**config.mk**
```make
export PLATFORM = ihp-sg13g2
export DESIGN_NAME = doorlock_ctrl
export DESIGN_NICKNAME = d
export VERILOG_FILES = /design/src/rtl/doorlock_pkg.sv /design/src/rtl/doorlock_timer.sv /design/src/rtl/doorlock_ctrl.sv
export SDC_FILE = /design/constraint.sdc
export NUM_CORES = 1
export LEC_CHECK = 0
export BUFFER_PORTS_ARGS = -buffer_cell sg13g2_buf_4
export CORE_AREA = 18 18 106 109
export CTS_BUF_LIST = sg13g2_buf_8
export DETAILED_ROUTE_END_ITERATION = 10
export DIE_AREA = 0 0 124 127
export PLACE_DENSITY = 0.79
export SKIP_CTS_REPAIR_TIMING = 1
export SYNTH_ARGS = -nofsm -noshare
export SYNTH_HDL_FRONTEND = slang
export SYNTH_SLANG_ARGS = --single-unit
```
**constraint.sdc**
```tcl
create_clock -name clk_i -period 3.28 [get_ports clk_i]
set_clock_uncertainty 0.1 [all_clocks]
set_input_delay 0.164 -clock clk_i [delete_from_list [all_inputs] [get_ports clk_i]]
set_output_delay 0.164 -clock clk_i [all_outputs]
set_load 0.01 [all_outputs]
```
**src/rtl/doorlock_pkg.sv**
```systemverilog
// ============================================================================
// doorlock_pkg : shared state encoding, key-mode codes and key decoder
// Rev 1.0
// ============================================================================
`default_nettype none

package doorlock_pkg;

  typedef enum logic [2:0] {
    IDLE    = 3'd0,
    ENTRY   = 3'd1,
    CHECK   = 3'd2,
    OPEN    = 3'd3,
    LOCKOUT = 3'd4
  } state_e;

  localparam logic [1:0] MODE_DIGIT   = 2'd0;
  localparam logic [1:0] MODE_ENTER   = 2'd1;
  localparam logic [1:0] MODE_CLEAR   = 2'd2;
  localparam logic [1:0] MODE_INVALID = 2'd3;

  typedef enum logic [1:0] {
    KEY_NONE  = 2'd0,
    KEY_DIGIT = 2'd1,
    KEY_ENTER = 2'd2,
    KEY_CLEAR = 2'd3
  } key_e;

  // Non-BCD digit values fold into KEY_NONE alongside the explicit invalid mode.
  function automatic key_e decode_key(input logic       vld,
                                      input logic [1:0] mode,
                                      input logic [3:0] num);
    key_e k;
    k = KEY_NONE;
    if (vld) begin
      case (mode)
        MODE_DIGIT: k = (num <= 4'd9) ? KEY_DIGIT : KEY_NONE;
        MODE_ENTER: k = KEY_ENTER;
        MODE_CLEAR: k = KEY_CLEAR;
        default:    k = KEY_NONE;
      endcase
    end
    return k;
  endfunction

endpackage

`default_nettype wire

```
**src/rtl/doorlock_timer.sv**
```systemverilog
// ============================================================================
// doorlock_timer : loadable down-counter, saturates at zero, done when zero
// Rev 1.0
// ============================================================================
`default_nettype none

module doorlock_timer #(
  parameter int WIDTH = 13
) (
  input  logic             clk_i,
  input  logic             rst_i,
  input  logic             load_i,
  input  logic [WIDTH-1:0] load_val_i,
  output logic             done_o
);

  logic [WIDTH-1:0] cnt_d;
  logic [WIDTH-1:0] cnt_q;

  always_comb begin
    cnt_d = cnt_q;
    if (load_i) begin
      cnt_d = load_val_i;
    end else if (cnt_q != '0) begin
      cnt_d = cnt_q - 1'b1;
    end
  end

  always_ff @(posedge clk_i) begin
    if (!rst_i) begin
      cnt_q <= '0;
    end else begin
      cnt_q <= cnt_d;
    end
  end

  assign done_o = (cnt_q == '0);

endmodule

`default_nettype wire

```
**src/rtl/doorlock_ctrl.sv**
```systemverilog
// ============================================================================
// doorlock_ctrl : keypad door-lock controller (entry, check, open, lockout)
// Define DOORLOCK_PW_CHANGE_EN to allow a new password to be keyed in OPEN.
// Rev 1.0
// ============================================================================
`default_nettype none

module doorlock_ctrl
  import doorlock_pkg::*;
#(
  parameter int                  PW_LEN      = 4,
  parameter logic [4*PW_LEN-1:0] DEF_PW      = 16'h1234,
  parameter int                  MAX_FAIL    = 3,
  parameter int                  UNLOCK_CYC  = 1000,
  parameter int                  LOCKOUT_CYC = 5000
) (
  input  logic       clk_i,
  input  logic       rst_i,
  input  logic       key_vld_i,
  input  logic [1:0] mode_i,
  input  logic [3:0] num_i,
  output logic       unlock_o,
  output logic       err_o,
  output logic       alarm_o,
  output logic [3:0] digit_cnt_o
);

  localparam int PW_W    = 4 * PW_LEN;
  localparam int TMR_MAX = (UNLOCK_CYC > LOCKOUT_CYC) ? UNLOCK_CYC : LOCKOUT_CYC;
  localparam int TMR_W   = $clog2(TMR_MAX + 1);
  localparam int FAIL_W  = (MAX_FAIL > 1) ? $clog2(MAX_FAIL + 1) : 1;

  localparam logic [3:0]        FULL_CNT     = 4'(PW_LEN);
  localparam logic [FAIL_W-1:0] LAST_FAIL    = FAIL_W'(MAX_FAIL - 1);
  localparam logic [TMR_W-1:0]  UNLOCK_LOAD  = TMR_W'(UNLOCK_CYC - 1);
  localparam logic [TMR_W-1:0]  LOCKOUT_LOAD = TMR_W'(LOCKOUT_CYC - 1);

  state_e            state_d, state_q;
  logic [PW_W-1:0]   buf_d, buf_q;
  logic [3:0]        cnt_d, cnt_q;
  logic              ovf_d, ovf_q;
  logic [FAIL_W-1:0] fail_d, fail_q;
  logic              err_d, err_q;
  logic [PW_W-1:0]   stored_pw;

  key_e              key;
  logic              take_digit;
  logic              clr_entry;
  logic              entry_full;
  logic              pw_match;
  logic              last_fail;
  logic              tmr_load;
  logic [TMR_W-1:0]  tmr_val;
  logic              tmr_done;

`ifdef DOORLOCK_PW_CHANGE_EN
  logic [PW_W-1:0]   pw_d, pw_q;

  always_ff @(posedge clk_i) begin
    if (!rst_i) begin
      pw_q <= DEF_PW;
    end else begin
      pw_q <= pw_d;
    end
  end

  assign stored_pw = pw_q;
`else
  assign stored_pw = DEF_PW;
`endif

  assign key        = decode_key(key_vld_i, mode_i, num_i);
  assign entry_full = (cnt_q == FULL_CNT) && !ovf_q;
  assign pw_match   = entry_full && (buf_q == stored_pw);
  assign last_fail  = (fail_q >= LAST_FAIL);

  always_comb begin
    state_d    = state_q;
    buf_d      = buf_q;
    cnt_d      = cnt_q;
    ovf_d      = ovf_q;
    fail_d     = fail_q;
    err_d      = 1'b0;
    tmr_load   = 1'b0;
    tmr_val    = '0;
    take_digit = 1'b0;
    clr_entry  = 1'b0;
`ifdef DOORLOCK_PW_CHANGE_EN
    pw_d       = pw_q;
`endif

    case (state_q)
      IDLE, ENTRY: begin
        case (key)
          KEY_DIGIT: begin
            take_digit = 1'b1;
            state_d    = ENTRY;
          end
          KEY_ENTER: state_d = CHECK;
          KEY_CLEAR: begin
            clr_entry = 1'b1;
            state_d   = IDLE;
          end
          default: ;
        endcase
      end

      // The entry buffer is consumed by the comparison whatever the outcome.
      CHECK: begin
        clr_entry = 1'b1;
        if (pw_match) begin
          state_d  = OPEN;
          fail_d   = '0;
          tmr_load = 1'b1;
          tmr_val  = UNLOCK_LOAD;
        end else begin
          err_d = 1'b1;
          if (last_fail) begin
            state_d  = LOCKOUT;
            tmr_load = 1'b1;
            tmr_val  = LOCKOUT_LOAD;
          end else begin
            state_d = IDLE;
            fail_d  = fail_q + 1'b1;
          end
        end
      end

      OPEN: begin
        if (tmr_done) begin
          state_d   = IDLE;
          clr_entry = 1'b1;
        end
`ifdef DOORLOCK_PW_CHANGE_EN
        else begin
          case (key)
            KEY_DIGIT: take_digit = 1'b1;
            KEY_ENTER: begin
              clr_entry = 1'b1;
              if (entry_full) begin
                pw_d    = buf_q;
                state_d = IDLE;
              end else begin
                err_d = 1'b1;
              end
            end
            default: ;
          endcase
        end
`endif
      end

      LOCKOUT: begin
        if (tmr_done) begin
          state_d = IDLE;
          fail_d  = '0;
        end
      end

      default: state_d = IDLE;
    endcase

    // A full buffer refuses further digits and remembers the attempt as overflow.
    if (clr_entry) begin
      buf_d = '0;
      cnt_d = '0;
      ovf_d = 1'b0;
    end else if (take_digit) begin
      if (cnt_q == FULL_CNT) begin
        ovf_d = 1'b1;
      end else begin
        buf_d = {buf_q[PW_W-5:0], num_i};
        cnt_d = cnt_q + 1'b1;
      end
    end
  end

  always_ff @(posedge clk_i) begin
    if (!rst_i) begin
      state_q <= IDLE;
      buf_q   <= '0;
      cnt_q   <= '0;
      ovf_q   <= 1'b0;
      fail_q  <= '0;
      err_q   <= 1'b0;
    end else begin
      state_q <= state_d;
      buf_q   <= buf_d;
      cnt_q   <= cnt_d;
      ovf_q   <= ovf_d;
      fail_q  <= fail_d;
      err_q   <= err_d;
    end
  end

  doorlock_timer #(
    .WIDTH (TMR_W)
  ) u_timer (
    .clk_i      (clk_i),
    .rst_i      (rst_i),
    .load_i     (tmr_load),
    .load_val_i (tmr_val),
    .done_o     (tmr_done)
  );

  assign unlock_o    = (state_q == OPEN);
  assign alarm_o     = (state_q == LOCKOUT);
  assign err_o       = err_q;
  assign digit_cnt_o = cnt_q;

endmodule

`default_nettype wire

```
; Word level (Yosys, flattened, before mapping)
; Cells that the tools add are included.
; W data, S select, Z words.
[word_totals]
out_inout_bits = 7
inputBits = 9
regBits = 40
elab_cells = 72
[op_classes]
reduce_logical = 17
order_cmp = 2
n_mux = 26
eq_ne = 15
add_sub_neg = 3
n_bitwise = 2
[op_table]
columns = op, n
row1 = $mux W13, 5
row2 = $pmux W3 S3, 2
row3 = $eq A16 B13 Y1 const B, 1
row4 = $logic_not A13 Y1, 1
row5 = $reduce_bool A13 Y1, 1
row6 = $sub A13 B1 Y13 const B, 1
row7 = $mux W1, 9
row8 = $mux W3, 3
row9 = $mux W2, 4
row10 = $reduce_and A2 Y1, 4
row11 = $eq A2 B2 Y1 const B, 3
row12 = $eq A3 B2 Y1 const B, 2
row13 = $pmux W2 S3, 1
row14 = $reduce_or A2 Y1, 3
row15 = $add A4 B1 Y4 const B, 1
row16 = $eq A2 B1 Y1 const B, 2
row17 = $eq A4 B3 Y1 const B, 1
row18 = $le A4 B4 Y1 const B, 1
row19 = $ne A2 B1 Y1 const B, 2
row20 = $ne A4 B1 Y1 const B, 1
row21 = $pmux W2 S2, 1
row22 = $reduce_bool A2 Y1, 2
row23 = $eq A3 B1 Y1 const B, 1
row24 = $eq A3 B3 Y1 const B, 1
row25 = 10 further kinds, 12

; Depth between registers and ports, before layout
; Gate-level depths: netlist of run 1.
[depth]
ltp_word = 8
depth_mapped = 7
mapped_depth_nobuf = 6

; Hierarchy
; Synthesis of run 1 repeated with hierarchy kept, for this count alone.
[unflattened]
cells_unflattened = 245
hier_area_um2 = 4113.2
[modules_own_cells]
columns = mod, area_each_um2, seq_area_each_um2, n_inst, cells_each
row1 = doorlock_ctrl, 2690.7, 1322.7, 1, 149
row2 = doorlock_timer, 1422.5, 636.9, 1, 96

; Least setup slack after synthesis of run 1
; OpenSTA, ideal clock, no wires.
[synth_timing]
kind = reg-to-reg
startpoint = register state_q[1]
endpoint = register buf_q[4]
synth_period_minus_slack_ps = 1265
t_required_ps = 3063
n_path_buf = 1
stages_incl_launch_ff = 7
path_slack_ps = 2015
arrival_ps = 1048
setup_ps = 117
cell_sequence = dfrbpq_1 nor2_2 o21ai_1 nor3_2 buf_8 mux2_1 and2_1
[synth_between]
elab_chain_len = 4
elab_cells_between_ends = 9
classes_between = eq/ne: 3 / mux: 2 / reduce/logical: 4
[synth_lines]
columns = item, line
row1 = "start, declared", doorlock_ctrl.sv:38  ; state_e state_d, state_q;
row2 = "start signal, assigned", doorlock_ctrl.sv:187  ; state_q <= state_d;
row3 = $eq A3 B1 Y1 or $logic_not A3 Y1 (tied branches), doorlock_ctrl.sv:92  ; case (state_q)
row4 = $reduce_or A2 Y1, doorlock_ctrl.sv:92
row5 = $pmux W1 S3 or $mux W1 (tied branches), doorlock_ctrl.sv:92
row6 = $reduce_or A2 Y1 (no line) or $reduce_and A2 Y1 (tied branches), -
row7 = "end signal, assigned", doorlock_ctrl.sv:188  ; buf_q <= buf_d;
row8 = "end, declared", doorlock_ctrl.sv:39  ; logic [PW_W-1:0] buf_d, buf_q;
; Parallel ways exist; a longest one is shown, timed or not.
; A chain may end at the register's enable or synchronous reset.

; Final worst setup path of run 1
[layout_timing]
startpoint = register u_timer.cnt_q[3]
endpoint = register buf_q[1]
[layout_between]
elab_chain_len = 4
[layout_lines]
columns = item, line
row1 = "start, declared", doorlock_timer.sv:18  ; logic [WIDTH-1:0] cnt_q;
row2 = "start signal, assigned", doorlock_timer.sv:33  ; cnt_q <= cnt_d;
row3 = $logic_not A13 Y1, doorlock_timer.sv:37  ; assign done_o = (cnt_q == '0);
row4 = $mux W1, doorlock_ctrl.sv:130  ; if (tmr_done) begin
row5 = $pmux W1 S3, doorlock_ctrl.sv:92
row6 = $reduce_or A2 Y1 (no line), -
; Every way passes these cells.

==> results of run 1 <==
logic make-up after synthesis:
kind of cell    Yosys count  synth area share (%)
compound gates           35                  8.61
xor+xnor                  5                  1.92
buf+inv                  17                  3.32
flops                    40                  52.0
mux                      16                  7.70
other cells               1                 0.192
simple gates            104                  26.3
synthesized netlist by cell type, drive strengths merged:
cell type / number
nor3: 5
nor2: 11
inv: 10
mux2: 16
nor4: 8
nor2b: 8
tiehi: 1
nand2b: 6
and2: 29
nand2: 9
nand3b: 3
nand4: 5
and3: 1
a21oi: 22
nand3: 9
a221oi: 1
buf: 7
xnor2: 3
dfrbpq: 40
and4: 3
or2: 4
or3: 1
a22oi: 1
or4: 2
o21ai: 11
xor2: 2
flip-flops by register name (all words and copies together), names as in the netlist:
register and count:
buf_q 16, u_timer.cnt_q 13, digit_cnt_o 4, state_q 3, fail_q 2, err_o 1, ovf_q 1
per-stage QoR:
stage               hold WS (ns)  area [µm²]  util, %  instances
floorplan                  0.154        4050        -        257
global placement           0.175        4240     55.9        271
detailed placement         0.182        4240     55.9        271
CTS                       0.0778        4460     58.7        280
global route              0.0787        4460     58.7        280
finish                    0.0838        4460     58.7        280
power by group:
group	internal [W]	switching (W)
Clock	0.000201	0.000120
Sequential	0.000718	0.0000278
Combinational	0.0000932	0.000136
area by class of cell:
| type | count | area [µm²] | share of cell area [%] |
|---|---|---|---|
| clock buffers | 9 | 212 | 4.76 |
| inverters | 10 | 54.4 | 1.22 |
| multi-input cells | 160 | 1680 | 37.7 |
| flip-flops and latches | 40 | 1960 | 44.0 |
| tie cells | 40 | 290 | 6.51 |
| repair buffers | 21 | 261 | 5.86 |
worst register-to-register path, stage delays in order, from the launching register on:
cell	delay [ns]
dfrbpq_1	0.21
nor4_1	0.29
nand4_1	0.45
nand2_1	0.11
a221oi_1	0.22
buf_1	0.19
and2_1	0.10
per-layer routing:
layer	vias up	share of wire, %	GRT usage, %
Metal1	875	-	-
Metal2	721	50	12.9
Metal3	25	48	8.97
Metal4	0	2.5	0
Metal5	-	0	0
final timing paths:
check / from / endpoint / slack (ns) / cells after the start
hold / removal: rst_i / err_o$_SDFF_PN0_ / 0.08 / 2
setup reg to reg: u_timer.cnt_q[3]$_SDFFE_PN0P_ / buf_q[1]$_SDFFE_PP0P_ / 1.50 / 6
setup / recovery: u_timer.cnt_q[3]$_SDFFE_PN0P_ / buf_q[1]$_SDFFE_PP0P_ / 1.50 / 6
hold reg to reg: ovf_q$_SDFFE_PP0P_ / ovf_q$_SDFFE_PP0P_ / 0.19 / 2
==> out/metrics.yaml, run 1 <==
status: "complete, no violations"
pre_cts_ws_ns: 1.56
ys_seq_area_share_pct: 52.0
setup_violations: 0
place.gp.congestion: 0.495
numCtsBuffers: 9
via_per_inst: 5.79
first_pass_iters: 4
critPathTopFamily: "simple AND/OR/NAND/NOR gates"
clkLatencyLatePin_ns: 0.17
fillers: 414
syn_area_per_cell_um2: 17.3
cts_buffer_depth: 2
pwr_density_cell_nw_per_um2: 291
nWellTaps: 0
grt_max_degree: 9
drc: 0
crit_path_cell_trace: "nor4_1, nand4_1, nand2_1, a221oi_1, buf_1, and2_1"
irDropWorstVdd_v: 0.00473
dp.final_hpwl_um: 4310
chipHeight_um: 127
core_um2: 7600
power_leakage_nw: 220
synth-warning-count: 1
finalMaxSlewViolations: 0
timing_hold_violations_final: 0
yosysTopAreaCellShare_pct: 52.0
setup_ws_ns: 1.50
antenna_found_initial: 0
io_buffers: 15
rows: 23
start_util_pct: 49.6
wl_metal3_um: 2650
grt_pass1_wl_um: 9500
cts.sinks: 40
fin_setup_tns_ns: 0
nets: 291
drt-metal2-wl_um: 2730
wire_per_inst_um: 19.7
cp.buffers_inverters: 1
routed_wl_um: 5520
cts_root_buffer: "buf_8"
crit_path_end_kind: "flip-flop"
synth_area_leaders: "dfrbpq_1 52%, mux2_1 7.7%, and2_1 7.0%"
wl_metal4_um: 137
min_period_ns: 1.78
crit_path_start_kind: "flip-flop"
syn_area_um2: 3770
ys_types: 31
grt_usage_pct: 5.33
maxSlewHeadroom_pct: 81.8
synth-seq-cells: 40
max_stage_delay_ns: 0.45
drive_gt1_share_pct: 9.64
path_max_fanout: 8
grt_pass1_vias: 1706
drt_iter0_drc: 67
mostFrequentLayoutCells: "40 x dfrbpq_1, 40 x tiehi, 29 x and2_1, 22 x a21oi_1, 16 x mux2_1"
drv_fanout: 0
drtAntennaViolNets: 0
die_w_um: 124
p_total_w: 0.00130
grt_overflow: 0
vias: 1621
max-cap-violations: 0
worst-setup-path-type: "reg -> reg"
hp-class: "in -> reg"
synth_area_leader_cell: "dfrbpq_1"
cts_tree: "built"
htree_num_levels: 3
worstMarginPinSlew_ns: 0.456
path_clk_slew_ns: 0.03
pin_count: 16
synthCells: 218
diodes: 0
crit_slowest_cell: "nand4_1"
finalCritPeriodShare_pct: 54.3
layout-area-overhead-vs-synth_pct: 18.2
cp.arrival_ns: 1.74
required_ns: 3.23
dieArea_um2: 15700
rsz0062_at_grt: "no"
fmax_mhz: 561
Power figures use the tool's default switching activity.
==> run 2, diff against run 1 <==
==> constraint.sdc (replaced) <==
create_clock -name clk_i -period 1.8 [get_ports clk_i]
set_clock_uncertainty 0.1 [all_clocks]
set_input_delay 0.09 -clock clk_i [delete_from_list [all_inputs] [get_ports clk_i]]
set_output_delay 0.09 -clock clk_i [all_outputs]
set_load 0.01 [all_outputs]
==> out/metrics.yaml, run 2 (synthesis results as in run 1) <==
status: "complete, no violations"
multi_input_area_um2: 1680
setup_ws_ns: 0.396
cts_root_buffer: "buf_8"
crit_slowest_cell: "nor4_1"
largest_register: "buf_q"
cts.sinks: 40
finish.instance_area_um2: 4490
rows: 23
largest_register_ffs: 16
layout-area-overhead-vs-synth_pct: 19.0
max-cap-violations: 0
pin_count: 16
first_pass_iters: 4
hold_depth: 3
grt_usage_pct: 5.20
hold_start: "num_i[0]"
grt_max_degree: 9
path_max_fanout: 8
vias: 1570
regToRegEndpoint: "u_timer.cnt_q[7]$_SDFFE_PN0P_"
r2r_slack_ns: 0.40
grt_overflow: 0
nets: 294
placed_cell_area_um2: 4260
routed_wl_um: 5300
diodes: 0
chipHeight_um: 127
hold_end: "buf_q[0]$_SDFFE_PP0P_"
power_leakage_nw: 212
io_buffers: 15
drc: 0
pre_cts_ws_ns: 0.399
fillers: 424
drt-metal2-wl_um: 2620
cp.buffers_inverters: 1
reg2regPathDepth: 6
htree_num_levels: 3
grt_pass1_vias: 1634
drtAntennaViolNets: 0
grt_pass1_wl_um: 9110
wire_per_inst_um: 18.7
crit_path_cell_trace: "nand2b_1, nor4_1, nand4_1, buf_1, and2_1, a21oi_1"
cts_buffer_depth: 2
die_w_um: 124
clkLatencyLatePin_ns: 0.17
maxSlewHeadroom_pct: 88.1
wl_metal3_um: 2620
antenna_found_initial: 0
setup_violations: 0
layout.area.seq_um2: 1960
dp.final_hpwl_um: 4160
wl_metal4_um: 59
irDropWorstVdd_v: 0.00460
cts_tree: "built"
worst-setup-path-type: "reg -> reg"
p_total_w: 0.00236
pwr_density_cell_nw_per_um2: 527
numCtsBuffers: 9
fmax_mhz: 712
core_um2: 7600
finalMaxSlewViolations: 0
dieArea_um2: 15700
via_per_inst: 5.55
place.gp.congestion: 0.490
max_stage_delay_ns: 0.26
critPathTopFamily: "simple AND/OR/NAND/NOR gates"
crit_path_end_kind: "flip-flop"
cp.arrival_ns: 1.34
r2r_start: "digit_cnt_o[3]$_SDFFE_PP0P_"
fin_setup_tns_ns: 0
nWellTaps: 0
hp-class: "in -> reg"
crit_path_start_kind: "flip-flop"
path_clk_slew_ns: 0.03
min_period_ns: 1.40
start_util_pct: 49.6
mostFrequentLayoutCells: "40 x dfrbpq_1, 40 x tiehi, 29 x and2_1, 22 x a21oi_1, 16 x mux2_1"
rsz0062_at_grt: "no"
drt_iter0_drc: 54
drive_gt1_share_pct: 9.54
drv_fanout: 0
timing_hold_violations_final: 0
finalCritPeriodShare_pct: 78.0
worstMarginPinSlew_ns: 0.298
required_ns: 1.74
run 2: how the worst max path moves through the flow:
stage	to	cells past startpoint	start	slack, ns
after floorplan	buf_q[7]$_SDFFE_PP0P_	6	state_q[1]$_SDFFE_PN0P_	0.54
after global placement	u_timer.cnt_q[9]$_SDFFE_PN0P_	6	digit_cnt_o[3]$_SDFFE_PP0P_	0.44
after detailed placement	u_timer.cnt_q[0]$_SDFFE_PN0P_	6	digit_cnt_o[3]$_SDFFE_PP0P_	0.40
after CTS	u_timer.cnt_q[1]$_SDFFE_PN0P_	6	digit_cnt_o[1]$_SDFFE_PP0P_	0.37
after global routing	u_timer.cnt_q[1]$_SDFFE_PN0P_	6	digit_cnt_o[3]$_SDFFE_PP0P_	0.25
final	u_timer.cnt_q[7]$_SDFFE_PN0P_	6	digit_cnt_o[3]$_SDFFE_PP0P_	0.40
run 2: area by class of cell:
class / count / area share, %
timing repair buffer: 24 / 6.51
tie: 40 / 6.47
multi-input combinational: 160 / 37.4
clock buffer: 9 / 4.73
inverter: 10 / 1.21
sequential: 40 / 43.7
run 2: stage by stage:
step	hold slack (ns)	utilization (%)	instances
floorplan	0.0805	-	257
global placement	0.183	56.1	273
detailed placement	0.183	56.1	273
CTS	0.00141	58.9	282
global route	0.0706	59.1	283
finish	0.0860	59.1	283
run 2: worst reg2reg max path: stages (launching register included):
cell,delay (ns)
dfrbpq_1,0.20
nand2b_1,0.11
nor4_1,0.26
nand4_1,0.16
buf_1,0.17
and2_1,0.17
a21oi_1,0.09
run 2: routing by layer:
metal	global-route usage [%]	up-vias	share of wire, %
Metal3	9.12	19	49
Metal1	-	884	-
Metal2	12.0	667	49
Metal4	0	0	1.1
Metal5	0	-	0
run 2: where the power goes:
| part | internal [W] | total, W | switching, W |
|---|---|---|---|
| Combinational | 0.000179 | 0.000427 | 0.000249 |
| Sequential | 0.00131 | 0.00136 | 0.0000497 |
| Clock | 0.000366 | 0.000578 | 0.000212 |
==> run 3, diff against run 2 <==
--- a/config.mk
+++ b/config.mk
@@ -5,12 +5,13 @@
 export SDC_FILE = /design/constraint.sdc
 export NUM_CORES = 1
 export LEC_CHECK = 0
+export ABC_AREA = 1
 export BUFFER_PORTS_ARGS = -buffer_cell sg13g2_buf_4
 export CORE_AREA = 18 18 106 109
 export CTS_BUF_LIST = sg13g2_buf_8
 export DETAILED_ROUTE_END_ITERATION = 10
 export DIE_AREA = 0 0 124 127
-export PLACE_DENSITY = 0.79
+export PLACE_DENSITY = 0.82
 export SKIP_CTS_REPAIR_TIMING = 1
 export SYNTH_ARGS = -nofsm -noshare
 export SYNTH_HDL_FRONTEND = slang
==> constraint.sdc (replaced) <==
create_clock -name clk_i -period 1.15 [get_ports clk_i]
set_clock_uncertainty 0.1 [all_clocks]
set_input_delay 0.0575 -clock clk_i [delete_from_list [all_inputs] [get_ports clk_i]]
set_output_delay 0.0575 -clock clk_i [all_outputs]
set_load 0.01 [all_outputs]
==> out/metrics.yaml, run 3 <==
grt_pass1_wl_um: 11500
yosysTopAreaCellShare_pct: 51.9
wire_per_inst_um: 23.3
power_leakage_nw: 171
cts_tree: "built"
p_total_w: 0.00418
drive_gt1_share_pct: 26.4
grt_max_degree: 9
cts_root_buffer: "buf_8"
fin_setup_tns_ns: -11.84
vias: 2392
ys_seq_area_share_pct: 51.9
crit_path_start_kind: "flip-flop"
nWellTaps: 0
regToRegEndpoint: "buf_q[3]$_SDFFE_PP0P_"
rsz0062_at_grt: "yes"
io_buffers: 15
nets: 420
fmax_mhz: 673
crit_slowest_cell: "dfrbpq_2"
largest_register_ffs: 16
cts.sinks: 40
finalMaxSlewViolations: 0
numCtsBuffers: 9
dp_cells: 385
finalCritPeriodShare_pct: 129
htree_num_levels: 3
drv_fanout: 0
chipHeight_um: 127
timing.hold.ws_ns: 0.135
cp.buffers_inverters: 2
r2r_slack_ns: -0.34
reg2regPathDepth: 9
synth_area_leaders: "dfrbpq_1 52%, nand2_1 11%, a21oi_1 7.7%"
violations: "setup timing"
drtAntennaViolNets: 0
critPathTopFamily: "simple AND/OR/NAND/NOR gates"
rows: 23
hold_depth: 5
dp.final_hpwl_um: 5440
timing_hold_violations_final: 0
hold_end: "ovf_q$_SDFFE_PP0P_"
synth_area_leader_cell: "dfrbpq_1"
syn_area_per_cell_um2: 14.8
irDropWorstVdd_v: 0.00609
mostFrequentLayoutCells: "73 x buf_1, 44 x nand2_1, 40 x tiehi, 34 x dfrbpq_1, 24 x nor2_1"
pre_cts_ws_ns: -0.293
setup_ws_ns: -0.336
grt_usage_pct: 6.51
die_w_um: 124
cp.arrival_ns: 1.44
drc: 0
maxSlewHeadroom_pct: 90.7
grt_pass1_vias: 2038
synthCells: 255
layout-area-overhead-vs-synth_pct: 48.7
min_period_ns: 1.49
largest_register: "buf_q"
cp_common_cell: "nor3_2"
max_stage_delay_ns: 0.18
first_pass_iters: 4
synth-seq-cells: 40
ys_types: 23
layout_commonest_cell: "buf_1"
status: "finished with violations"
core_um2: 7600
via_per_inst: 5.85
diodes: 0
pin_count: 16
finalNonFillerCells: 409
synth-warning-count: 1
routed_wl_um: 9550
worstMarginPinSlew_ns: 0.234
required_ns: 1.10
r2r_start: "u_timer.cnt_q[3]$_SDFFE_PN0P_"
cts_buffer_depth: 2
worst-setup-path-type: "reg -> reg"
yosysMostFrequentCell: "nand2_1"
crit_path_cell_trace: "nand2b_1, nor3_2, nand4_1, nor3_2, nand3_1, o21ai_1, buf_4, buf_8, a21oi_2"
crit_path_end_kind: "flip-flop"
synth_common_cells: "55 x nand2_1, 40 x dfrbpq_1, 32 x a21oi_1"
clkLatencyLatePin_ns: 0.17
pwr_density_cell_nw_per_um2: 745
drt_iter0_drc: 181
hold_start: "mode_i[0]"
start_util_pct: 49.7
hp-class: "in -> reg"
max-cap-violations: 0
place.gp.congestion: 0.478
syn_area_um2: 3770
antenna_found_initial: 0
dieArea_um2: 15700
path_max_fanout: 6
yosys_most_used_dff: "dfrbpq_1"
path_clk_slew_ns: 0.03
grt_overflow: 0
setup_violations: 40
-- run 3: stage by stage --
step	area, µm²	utilization, %
floorplan	4060	-
global placement	4890	64.4
detailed placement	4890	64.4
CTS	5100	67.2
global route	5610	73.8
finish	5610	73.8
-- run 3: worst max-delay path by stage --
stage	start	end	slack, ns	depth (start not counted)
global route	buf_q[7]$_SDFFE_PP0P_	u_timer.cnt_q[6]$_SDFFE_PN0P_	-0.46	8
detailed placement	u_timer.cnt_q[0]$_SDFFE_PN0P_	state_q[1]$_SDFFE_PN0P_	-0.29	11
global placement	digit_cnt_o[0]$_SDFFE_PP0P_	u_timer.cnt_q[5]$_SDFFE_PN0P_	-0.23	9
finish	u_timer.cnt_q[3]$_SDFFE_PN0P_	buf_q[3]$_SDFFE_PP0P_	-0.34	9
floorplan	u_timer.cnt_q[0]$_SDFFE_PN0P_	buf_q[1]$_SDFFE_PP0P_	-0.37	10
CTS	digit_cnt_o[0]$_SDFFE_PP0P_	u_timer.cnt_q[5]$_SDFFE_PN0P_	-0.31	9
-- run 3: cell families (layout without fill, tap and decap cells) --
logic type      after synthesis  in the layout  share of synthesized area, %
flops                        40             40                          51.9
other cells                   1             40                         0.192
simple gates                137            137                          30.2
compound gates               36             36                          8.66
buf+inv                      34            149                          6.30
xor+xnor                      7              7                          2.69
-- run 3: report_power, final --
group          internal [W]  total (W)  switching, W
Clock              0.000573   0.000927      0.000354
Sequential          0.00209    0.00214     0.0000526
Combinational      0.000521    0.00110      0.000584
Total               0.00319    0.00418      0.000990
-- run 3: worst min-delay path, cell delays in order --
cell	delay [ns]
buf_4	0.07
nor3_1	0.04
buf_2	0.09
nand3b_1	0.06
a21oi_2	0.05
-- run 3: per-layer routing --
metal | wire length (µm) | up-vias | global-route usage, %
Metal1 | - | 1129 | -
Metal2 | 4950 | 1098 | 18.5
Metal3 | 3380 | 163 | 8.92
Metal4 | 1200 | 2 | 0
Metal5 | 9 | - | 0
-- run 3: layout make-up --
class                           count  area [µm²]
Tie cell                           40         290
Clock buffer                        9         212
Fill cell                         290        1990
Inverter                           27         171
Multi-Input combinational cell    180        1810
Sequential cell                    40        1970
Timing Repair Buffer              113        1150
